`src/rtl/ram_bus_arbiter_pkg.sv`:
```
// Shared definitions for the two-master RAM bus arbiter.
//   MID_0 / MID_1 : master identifiers, also the payload stored in the ID FIFO
//   BE_W          : byte-enable width of the memory bus
package ram_bus_arbiter_pkg;

    localparam int   BE_W  = 4;
    localparam logic MID_0 = 1'b0;
    localparam logic MID_1 = 1'b1;

    function automatic logic other_mid(input logic id);
        return ~id;
    endfunction

endpackage

```
`src/rtl/ram_bus_id_fifo.sv`:
```
// Read-response ID FIFO: remembers which master issued each accepted read
// so that in-order slave responses can be routed back.
//   clk_i, rst_i  : clock, async active-low reset
//   push_i, id_i  : enqueue one master ID
//   pop_i         : dequeue the head entry
//   full_o        : DEPTH entries held
//   empty_o       : no entries held
//   head_o        : ID at the head (valid when !empty_o)
module ram_bus_id_fifo #(
    parameter int DEPTH = 4
) (
    input  logic clk_i,
    input  logic rst_i,
    input  logic push_i,
    input  logic id_i,
    input  logic pop_i,
    output logic full_o,
    output logic empty_o,
    output logic head_o
);

    localparam int PTR_W = $clog2(DEPTH);

    logic [DEPTH-1:0] mem_q, mem_d;
    logic [PTR_W-1:0] wr_ptr_q, wr_ptr_d;
    logic [PTR_W-1:0] rd_ptr_q, rd_ptr_d;
    logic [PTR_W:0]   count_q, count_d;
    logic             do_push, do_pop;

    assign full_o  = (count_q == (PTR_W+1)'(DEPTH));
    assign empty_o = (count_q == '0);
    assign head_o  = mem_q[rd_ptr_q];

    always_comb begin
        // A full FIFO never takes a push, even with a same-cycle pop.
        do_push  = push_i & ~full_o;
        do_pop   = pop_i & ~empty_o;
        mem_d    = mem_q;
        wr_ptr_d = wr_ptr_q;
        rd_ptr_d = rd_ptr_q;
        count_d  = count_q;
        if (do_push) begin
            mem_d[wr_ptr_q] = id_i;
            wr_ptr_d        = wr_ptr_q + 1'b1;
        end
        if (do_pop) begin
            rd_ptr_d = rd_ptr_q + 1'b1;
        end
        case ({do_push, do_pop})
            2'b10:   count_d = count_q + 1'b1;
            2'b01:   count_d = count_q - 1'b1;
            default: count_d = count_q;
        endcase
    end

    always_ff @(posedge clk_i or negedge rst_i) begin
        if (!rst_i) begin
            mem_q    <= '0;
            wr_ptr_q <= '0;
            rd_ptr_q <= '0;
            count_q  <= '0;
        end else begin
            mem_q    <= mem_d;
            wr_ptr_q <= wr_ptr_d;
            rd_ptr_q <= rd_ptr_d;
            count_q  <= count_d;
        end
    end

endmodule

```
`src/rtl/ram_bus_arbiter.sv`:
```
// Two-master, one-slave round-robin arbiter for the req/ack/resp memory bus.
//   clk_i, rst_i         : clock, async active-low reset
//   m0_* / m1_*          : master request ports (req/we/addr/be/wdata in,
//                          ack/resp/rdata out)
//   s_*                  : slave port (req/we/addr/be/wdata out,
//                          ack/resp/rdata in)
//   err_o                : sticky, a response arrived with no read pending
// Grant is combinational; reads are tracked in an ID FIFO so responses are
// returned to the master that issued them, in order.
module ram_bus_arbiter
    import ram_bus_arbiter_pkg::*;
#(
    parameter int RESP_DEPTH = 4,
    parameter int ADDR_W     = 32,
    parameter int DATA_W     = 32
) (
    input  logic              clk_i,
    input  logic              rst_i,
    input  logic              m0_req_i,
    input  logic              m0_we_i,
    input  logic [ADDR_W-1:0] m0_addr_bi,
    input  logic [BE_W-1:0]   m0_be_bi,
    input  logic [DATA_W-1:0] m0_wdata_bi,
    output logic              m0_ack_o,
    output logic              m0_resp_o,
    output logic [DATA_W-1:0] m0_rdata_bo,
    input  logic              m1_req_i,
    input  logic              m1_we_i,
    input  logic [ADDR_W-1:0] m1_addr_bi,
    input  logic [BE_W-1:0]   m1_be_bi,
    input  logic [DATA_W-1:0] m1_wdata_bi,
    output logic              m1_ack_o,
    output logic              m1_resp_o,
    output logic [DATA_W-1:0] m1_rdata_bo,
    output logic              s_req_o,
    output logic              s_we_o,
    output logic [ADDR_W-1:0] s_addr_bo,
    output logic [BE_W-1:0]   s_be_bo,
    output logic [DATA_W-1:0] s_wdata_bo,
    input  logic              s_ack_i,
    input  logic              s_resp_i,
    input  logic [DATA_W-1:0] s_rdata_bi,
    output logic              err_o
);

    logic prio_q, prio_d;
    logic err_q, err_d;
    logic fifo_full, fifo_empty, fifo_head;
    logic m0_elig, m1_elig, grant_vld, winner;
    logic accept, push, pop;

    always_comb begin
        // Gating with rst_i forces every bus output low while reset is held,
        // without waiting for a clock edge.
        m0_elig   = rst_i & m0_req_i & (m0_we_i | ~fifo_full);
        m1_elig   = rst_i & m1_req_i & (m1_we_i | ~fifo_full);
        grant_vld = m0_elig | m1_elig;

        if (m0_elig & m1_elig) begin
            winner = prio_q;
        end else if (m1_elig) begin
            winner = MID_1;
        end else begin
            winner = MID_0;
        end

        s_req_o    = grant_vld;
        s_we_o     = 1'b0;
        s_addr_bo  = '0;
        s_be_bo    = '0;
        s_wdata_bo = '0;
        if (grant_vld) begin
            if (winner == MID_1) begin
                s_we_o     = m1_we_i;
                s_addr_bo  = m1_addr_bi;
                s_be_bo    = m1_be_bi;
                s_wdata_bo = m1_wdata_bi;
            end else begin
                s_we_o     = m0_we_i;
                s_addr_bo  = m0_addr_bi;
                s_be_bo    = m0_be_bi;
                s_wdata_bo = m0_wdata_bi;
            end
        end

        accept   = grant_vld & s_ack_i;
        m0_ack_o = accept & (winner == MID_0);
        m1_ack_o = accept & (winner == MID_1);
        push     = accept & ~s_we_o;

        pop         = s_resp_i & ~fifo_empty;
        m0_resp_o   = pop & (fifo_head == MID_0);
        m1_resp_o   = pop & (fifo_head == MID_1);
        m0_rdata_bo = m0_resp_o ? s_rdata_bi : '0;
        m1_rdata_bo = m1_resp_o ? s_rdata_bi : '0;

        // A stalled transfer leaves prio alone so the same master keeps the bus.
        prio_d = accept ? other_mid(winner) : prio_q;
        err_d  = err_q | (s_resp_i & fifo_empty);
    end

    assign err_o = err_q;

    always_ff @(posedge clk_i or negedge rst_i) begin
        if (!rst_i) begin
            prio_q <= MID_0;
            err_q  <= 1'b0;
        end else begin
            prio_q <= prio_d;
            err_q  <= err_d;
        end
    end

    ram_bus_id_fifo #(
        .DEPTH (RESP_DEPTH)
    ) u_id_fifo (
        .clk_i   (clk_i),
        .rst_i   (rst_i),
        .push_i  (push),
        .id_i    (winner),
        .pop_i   (pop),
        .full_o  (fifo_full),
        .empty_o (fifo_empty),
        .head_o  (fifo_head)
    );

endmodule

```
`config.mk`:
```
export PLATFORM = asap7
export DESIGN_NAME = ram_bus_arbiter
export DESIGN_NICKNAME = d
export VERILOG_FILES = /design/src/rtl/ram_bus_arbiter_pkg.sv /design/src/rtl/ram_bus_id_fifo.sv /design/src/rtl/ram_bus_arbiter.sv
export SDC_FILE = /design/constraint.sdc
export NUM_CORES = 1
export LEC_CHECK = 0
export BUFFER_PORTS_ARGS = -buffer_cell BUFx2_ASAP7_75t_R
export CAP_MARGIN = 30
export CORE_MARGIN = 1
export CORE_UTILIZATION = 37
export CORNER = WC
export DETAILED_ROUTE_END_ITERATION = 8
export PLACE_DENSITY = 0.9
export RECOVER_POWER = 25
export SETUP_SLACK_MARGIN = 20.0
export SLEW_MARGIN = 10
export SYNTH_ARGS = -nofsm -noshare
export SYNTH_HDL_FRONTEND = slang
export SYNTH_SLANG_ARGS = --single-unit
```
`constraint.sdc`:
```
# times in ps, capacitances in fF
create_clock -name clk_i -period 702 [get_ports clk_i]
set_clock_uncertainty 20 [all_clocks]
set_input_delay 70.2 -clock clk_i [delete_from_list [all_inputs] [get_ports clk_i]]
set_output_delay 70.2 -clock clk_i [all_outputs]
set_load 2 [all_outputs]
```
==> results.yml, run 1 <==
run_status:
  status: "completed"
synth:
  netlist_instances: 252
  ys_warn_count: 1
  synth_seq_cells: 13
  yosysMostFrequentCell: "AO22x1"
  ys_top_cells_by_count: "48 x AO22x1, 36 x AND3x1, 35 x AND2x2, 21 x BUFx2, 20 x AO22x2"
  yosysTopAreaCell: "AO22x1"
  syn_avg_cell_area_um2: 0.119
  async_reset_ff_share_pct: 100
  synth.yosys.seq_area_share_pct: 16.5
  synth_area_leaders: "AO22x1 21%, DFFASRHQNx1 16%, AND3x1 11%"
  synthesis.area_um2: 29.9
  ys_types: 28
  synth_top_area_share_pct: 21.1
  ys.flop_type: "DFFASRHQNx1"
power:
  p_seq_share_pct: 18.4
  comb_power_share_pct: 76.7
  internal_power_mw: 0.112
  p_leak_nw: 702
  power_density_mw_per_mm2: 3850
  ir_drop_uv: 1920
  swShare_pct: 45.5
  p_sw_mw: 0.0939
  p_clk_share_pct: 4.8
worst_setup_path:
  critPathMaxStageDelay_ps: 138
  reg2reg_from: "u_id_fifo.count_q[0]"
  path_max_fanout: 41
  endpoint_kind: "output port"
  worst-setup-path-type: "reg -> out"
  cp_top_family: "compound AO/OA/AOI/OAI gates"
  r2r_slack_ps: 196
  r2r_end: "u_id_fifo.mem_q[3]"
  cp_cell_sequence: "AND2x4, AO21x1, AOI21x1, BUFx2, AO22x1, BUFx2"
  cp_data_required_time_ps: 612
  cp-startpoint: "u_id_fifo.count_q[0]"
  cp_num_cells: 6
  cp-start-kind: "flop"
  crit_slowest_cell: "DFFASRHQNx1"
  worst-path-buf-inv: 2
  crit_end: "s_addr_bo[14]"
  arrival_ps: 549
  r2r_cells: 6
  cp_common_cell: "BUFx2"
place:
  pre_cts_ws_ps: 142
  port_buffers: 314
  gp_congestion: 0.604
  hpwl_um: 1250
floorplan:
  io_pins: 315
  num_rows: 32
  die_h_um: 11.0
  die_w_um: 11.0
  core_area_um2: 77.0
  die_area_um2: 121
  initial_core_util_pct: 38.8
routing:
  routedLengthm2_um: 385
  route.m3.wl_um: 542
  dr_wl_m4_um: 234
  num_vias: 4069
  avgRoutedWirePerCell_um: 2.25
  drt-total-wl_um: 1400
  route.detailed.drc: 0
  vias_per_cell: 6.52
  initialDrtViolationCount: 108
  detail-route-antenna-nets: 0
  drt_pass1_iterations: 2
grt:
  grt_max_degree: 69
  grt_pass1_vias: 4014
  grt.total_usage_pct: 13.3
  grt_pass1_wl_um: 2060
  overflow: 0
sta:
  tightest_slew_ps: 178
  period_needed_ps: 639
  finalCritPeriodShare_pct: 91.1
  whs_ps: 17.5
  fin_tns_setup_ps: 0
  slew_viol_final: 0
  slew_headroom_pct: 44.3
  max_freq_mhz: 1560
  hold_viol_final: 0
  rsz0062_at_grt: "no"
  finalWorstSetupSlack_ps: 62.7
  finalSetupViolations: 0
clock_network:
  cts_sinks: 13
  cts.htree.levels: 1
  postCtsSetupBuffers: 0
  max-clock-path-buffers: 2
  cts_root_buffer: "BUFx2"
  numCtsBuffers: 3
  clk_latency_ps: 61
  path_clk_slew_ps: 37
  cts_tree: "done"
min_path:
  hold_path_class: "in -> async"
final_layout:
  fillers: 420
  final_core_util_pct: 69.5
  area_delta_synth_final_pct: 79.1
  num_antenna_cells: 0
  final_nets: 737
  drive_above_1_share_pct: 70.9
job:
  cap_violations: 0
## flip-flops by register name, indices dropped and copies added (netlist names)
register and cells:
u_id_fifo.rd_ptr_q 2, u_id_fifo.wr_ptr_q 2, prio_q 1, err_o 1, u_id_fifo.count_q 3, u_id_fifo.mem_q 4
## what timing repair did
item                                   in CTS  in global routing
hold buffers                                1                  0
endpoints found under the hold margin      13                  0
gates resized for setup                     0                  0
## stage by stage
step | total power, mW | cells | area [um2]
2_1_floorplan | 0.146 | 264 | 30.4
3_3_place_gp | 0.194 | 619 | 53.2
3_5_place_dp | 0.197 | 619 | 53.2
5_1_grt | 0.214 | 624 | 53.5
6_report | 0.206 | 624 | 53.5
4_1_cts | 0.207 | 624 | 53.5
## power groups by stage
stage	clock network [mW]	logic, mW	registers (mW)
detailed placement	0	0.158	0.0385
CTS	0.00995	0.159	0.0380
finish	0.00994	0.158	0.0380
floorplan	0	0.112	0.0344
global route	0.0104	0.165	0.0388
global placement	0	0.156	0.0380
## worst register-to-register path: cells and delay by family, from the launching register on
kind,cells,stage delay (ps)
compound gates,3,112
flops,1,138
simple gates,2,111
buf+inv,1,98
## cells by family after synthesis
family                    share of synthesized area [%]
xor gates and xnor gates                           2.68
AOI/OAI and AO/OA                                  39.8
and+or+nand+nor                                    31.2
other                                             0.146
buffers and inverters                              9.71
DFF                                                16.5
## per-layer routing
metal | share of wire, % | GRT usage, %
M4 | 17 | 8.52
M5 | 17 | 12.7
M3 | 39 | 21.9
M6 | 0 | 0
M2 | 27 | 23.9
M7 | 0 | 0
## cells in the final DEF, fill, tap and decap left out
| master | instances |
|---|---|
| NAND3x1 | 1 |
| NOR2x1 | 6 |
| TIEHIx1 | 13 |
| OA211x2 | 3 |
| BUFx3 | 1 |
| AND4x1 | 2 |
| AND2x4 | 2 |
| OR2x2 | 2 |
| AND3x1 | 36 |
| NAND2x1 | 8 |
| AO21x1 | 8 |
| NOR3x1 | 3 |
| XNOR2x2 | 5 |
| OR4x1 | 2 |
| AO22x1 | 48 |
| OAI21x1 | 2 |
| AO22x2 | 20 |
| AO211x2 | 1 |
| BUFx2 | 323 |
| OR3x1 | 3 |
| INVx1 | 12 |
| AND2x2 | 35 |
| DFFASRHQNx1 | 13 |
| OR5x1 | 1 |
| AO221x1 | 2 |
| AOI21x1 | 3 |
| OA21x2 | 5 |
## how the worst min path moves through the flow
stage / endpoint / slack [ps] / startpoint
global route: u_id_fifo.count_q[0] / 18 / rst_i
finish: u_id_fifo.count_q[0] / 18 / rst_i
floorplan: err_o / 22 / rst_i
global placement: u_id_fifo.mem_q[2] / 67 / u_id_fifo.mem_q[2]
detailed placement: u_id_fifo.mem_q[2] / 67 / u_id_fifo.mem_q[2]
CTS: u_id_fifo.count_q[0] / 18 / rst_i
## cell type report
| class | count | area, um2 | area share, % |
|---|---|---|---|
| tie cells | 13 | 0.569 | 1.06 |
| inverters | 12 | 0.525 | 0.980 |
| flip-flops and latches | 13 | 4.93 | 9.20 |
| clock buffers | 4 | 0.292 | 0.545 |
| well taps | 64 | 1.87 | 3.49 |
| multi-input cells | 198 | 22.0 | 41.1 |
| repair buffers | 320 | 23.3 | 43.6 |
(Power assumes the default switching activity.)
==> run 2, diff against run 1 <==
--- a/config.mk
+++ b/config.mk
@@ -7,11 +7,13 @@
 export LEC_CHECK = 0
 export BUFFER_PORTS_ARGS = -buffer_cell BUFx2_ASAP7_75t_R
 export CAP_MARGIN = 30
+export CELL_PAD_IN_SITES_DETAIL_PLACEMENT = 2
+export CELL_PAD_IN_SITES_GLOBAL_PLACEMENT = 2
 export CORE_MARGIN = 1
-export CORE_UTILIZATION = 37
+export CORE_UTILIZATION = 17
 export CORNER = WC
 export DETAILED_ROUTE_END_ITERATION = 8
-export PLACE_DENSITY = 0.9
+export PLACE_DENSITY = 0.89
 export RECOVER_POWER = 25
 export SETUP_SLACK_MARGIN = 20.0
 export SLEW_MARGIN = 10
==> run 2 against run 1 <==
Effect of this change: core utilization down 38 points; maximum frequency down 3.2%; via count up 3.1%; sequential share of layout area down 0.18 points; critical path depth unchanged; cell area up 2.0%; sequential cell count unchanged; wire length up 24%; non-clock buffer count up 1; largest power group unchanged.
==> results.yml, run 2 (synthesis gave the netlist of run 1 again) <==
final_layout:
  layout_common_cells: "321 x BUFx2, 48 x AO22x1, 36 x AND3x1"
  final_nets: 738
  regMostFlops: "u_id_fifo.mem_q"
  reg_top3: "u_id_fifo.mem_q (4), u_id_fifo.count_q (3)"
  area_delta_synth_final_pct: 82.8
  fillers: 1111
  num_antenna_cells: 0
  largest_register_ffs: 4
  layout_commonest_cell: "BUFx2"
  drive_above_1_share_pct: 70.9
routing:
  drt_pass1_iterations: 4
  num_vias: 4194
  route.detailed.drc: 0
  initialDrtViolationCount: 119
  avgRoutedWirePerCell_um: 2.66
  drt-total-wl_um: 1750
  detail-route-antenna-nets: 0
  vias_per_cell: 6.38
power:
  p_leak_nw: 705
  ir_drop_uv: 1220
  power_density_mw_per_mm2: 3880
grt:
  grt.total_usage_pct: 8.52
  grt_pass1_vias: 4473
  grt_pass1_wl_um: 2480
  overflow: 0
  grt_max_degree: 69
run_status:
  status: "completed"
clock_network:
  cts_tree: "done"
  max-clock-path-buffers: 2
  path_clk_slew_ps: 25
  cts_root_buffer: "BUFx4"
  postCtsSetupBuffers: 0
  cts-resized-gates: 0
  cts_sinks: 13
  cts.htree.levels: 1
  clk_latency_ps: 69
  numCtsBuffers: 3
worst_setup_path:
  endpoint_kind: "output port"
  crit_slowest_cell: "DFFASRHQNx1"
  critPathMaxStageDelay_ps: 135
  path_max_fanout: 68
  cp-start-kind: "flop"
  cp_cell_sequence: "AND2x4, AO21x1, AO21x1, AND2x4, AO22x1, BUFx2"
  worst-path-buf-inv: 1
  worst-setup-path-type: "reg -> out"
  cp_top_family: "compound AO/OA/AOI/OAI gates"
  cp_data_required_time_ps: 612
  arrival_ps: 570
sta:
  finalSetupViolations: 0
  tightest_slew_ps: 187
  period_needed_ps: 660
  fin_tns_setup_ps: 0
  max_freq_mhz: 1510
  finalWorstSetupSlack_ps: 41.6
  hold_viol_final: 0
  rsz0062_at_grt: "no"
  slew_viol_final: 0
  finalCritPeriodShare_pct: 94.1
  slew_headroom_pct: 41.7
place:
  gp_congestion: 0.587
  pre_cts_ws_ps: 125
  port_buffers: 314
  hpwl_um: 1530
floorplan:
  io_pins: 315
  num_rows: 48
  die_h_um: 15.3
  initial_core_util_pct: 17.4
  core_area_um2: 171
  die_area_um2: 233
  die_w_um: 15.3
job:
  cap_violations: 0
min_path:
  hold_path_class: "in -> async"
-- run 2: cell count changes in the layout (fill, tap and decap cells not counted), sizes merged --
cell,delta
BUF,+1
-- run 2: timing repair --
item,in CTS,in global routing
hold buffers,1,0
endpoints found under the setup margin,0,0
endpoints found under the hold margin,13,0
-- run 2: through the flow --
step | util [%] | instance area, um2 | total power [mW] | hold WS (ps) | instances
3_3_place_gp | 31.6 | 54.2 | 0.198 | 67.3 | 652
2_1_floorplan | - | 30.4 | 0.146 | 22.0 | 264
5_1_grt | 31.9 | 54.6 | 0.222 | 17.6 | 657
6_report | 31.9 | 54.6 | 0.212 | 15.7 | 657
3_5_place_dp | 31.6 | 54.2 | 0.202 | 65.9 | 652
4_1_cts | 31.9 | 54.6 | 0.215 | 16.2 | 657
-- run 2: area by class of cell --
type / instances / area (um2) / area share, %
multi-input cells: 198 / 22.0 / 40.3
clock buffers: 4 / 0.379 / 0.694
flip-flops and latches: 13 / 4.93 / 9.02
tie cells: 13 / 0.569 / 1.04
well taps: 96 / 2.80 / 5.12
inverters: 12 / 0.525 / 0.961
repair buffers: 321 / 23.4 / 42.9
-- run 2: layer usage --
metal / GRT usage [%] / wire length, um / up-vias
M5: 6.51 / 280 / 0
M6: 0 / 0 / 0
M1: - / - / 1541
M4: 5.19 / 235 / 236
M2: 14.1 / 485 / 2011
M7: 0 / 0 / -
M3: 16.4 / 746 / 406
-- run 2: report_power, final --
| group | internal (mW) | switching [mW] |
|---|---|---|
| Combinational | 0.0800 | 0.0808 |
| Sequential | 0.0276 | 0.0106 |
| Clock | 0.00708 | 0.00538 |
| Total | 0.115 | 0.0968 |
-- run 2: path summary, 6_finish.rpt --
check                                        end  slack (ps)                 start  cells past startpoint
max                                s_wdata_bo[7]          42  u_id_fifo.count_q[0]                      6
max reg2reg                 u_id_fifo.count_q[2]         211                prio_q                      5
min                                       prio_q          16                 rst_i                      2
min reg2reg                   u_id_fifo.mem_q[2]          67    u_id_fifo.mem_q[2]                      1
max in group asynchronous  u_id_fifo.wr_ptr_q[1]         614                 rst_i                      2
min in group clk_i                         err_o          23              s_resp_i                      2
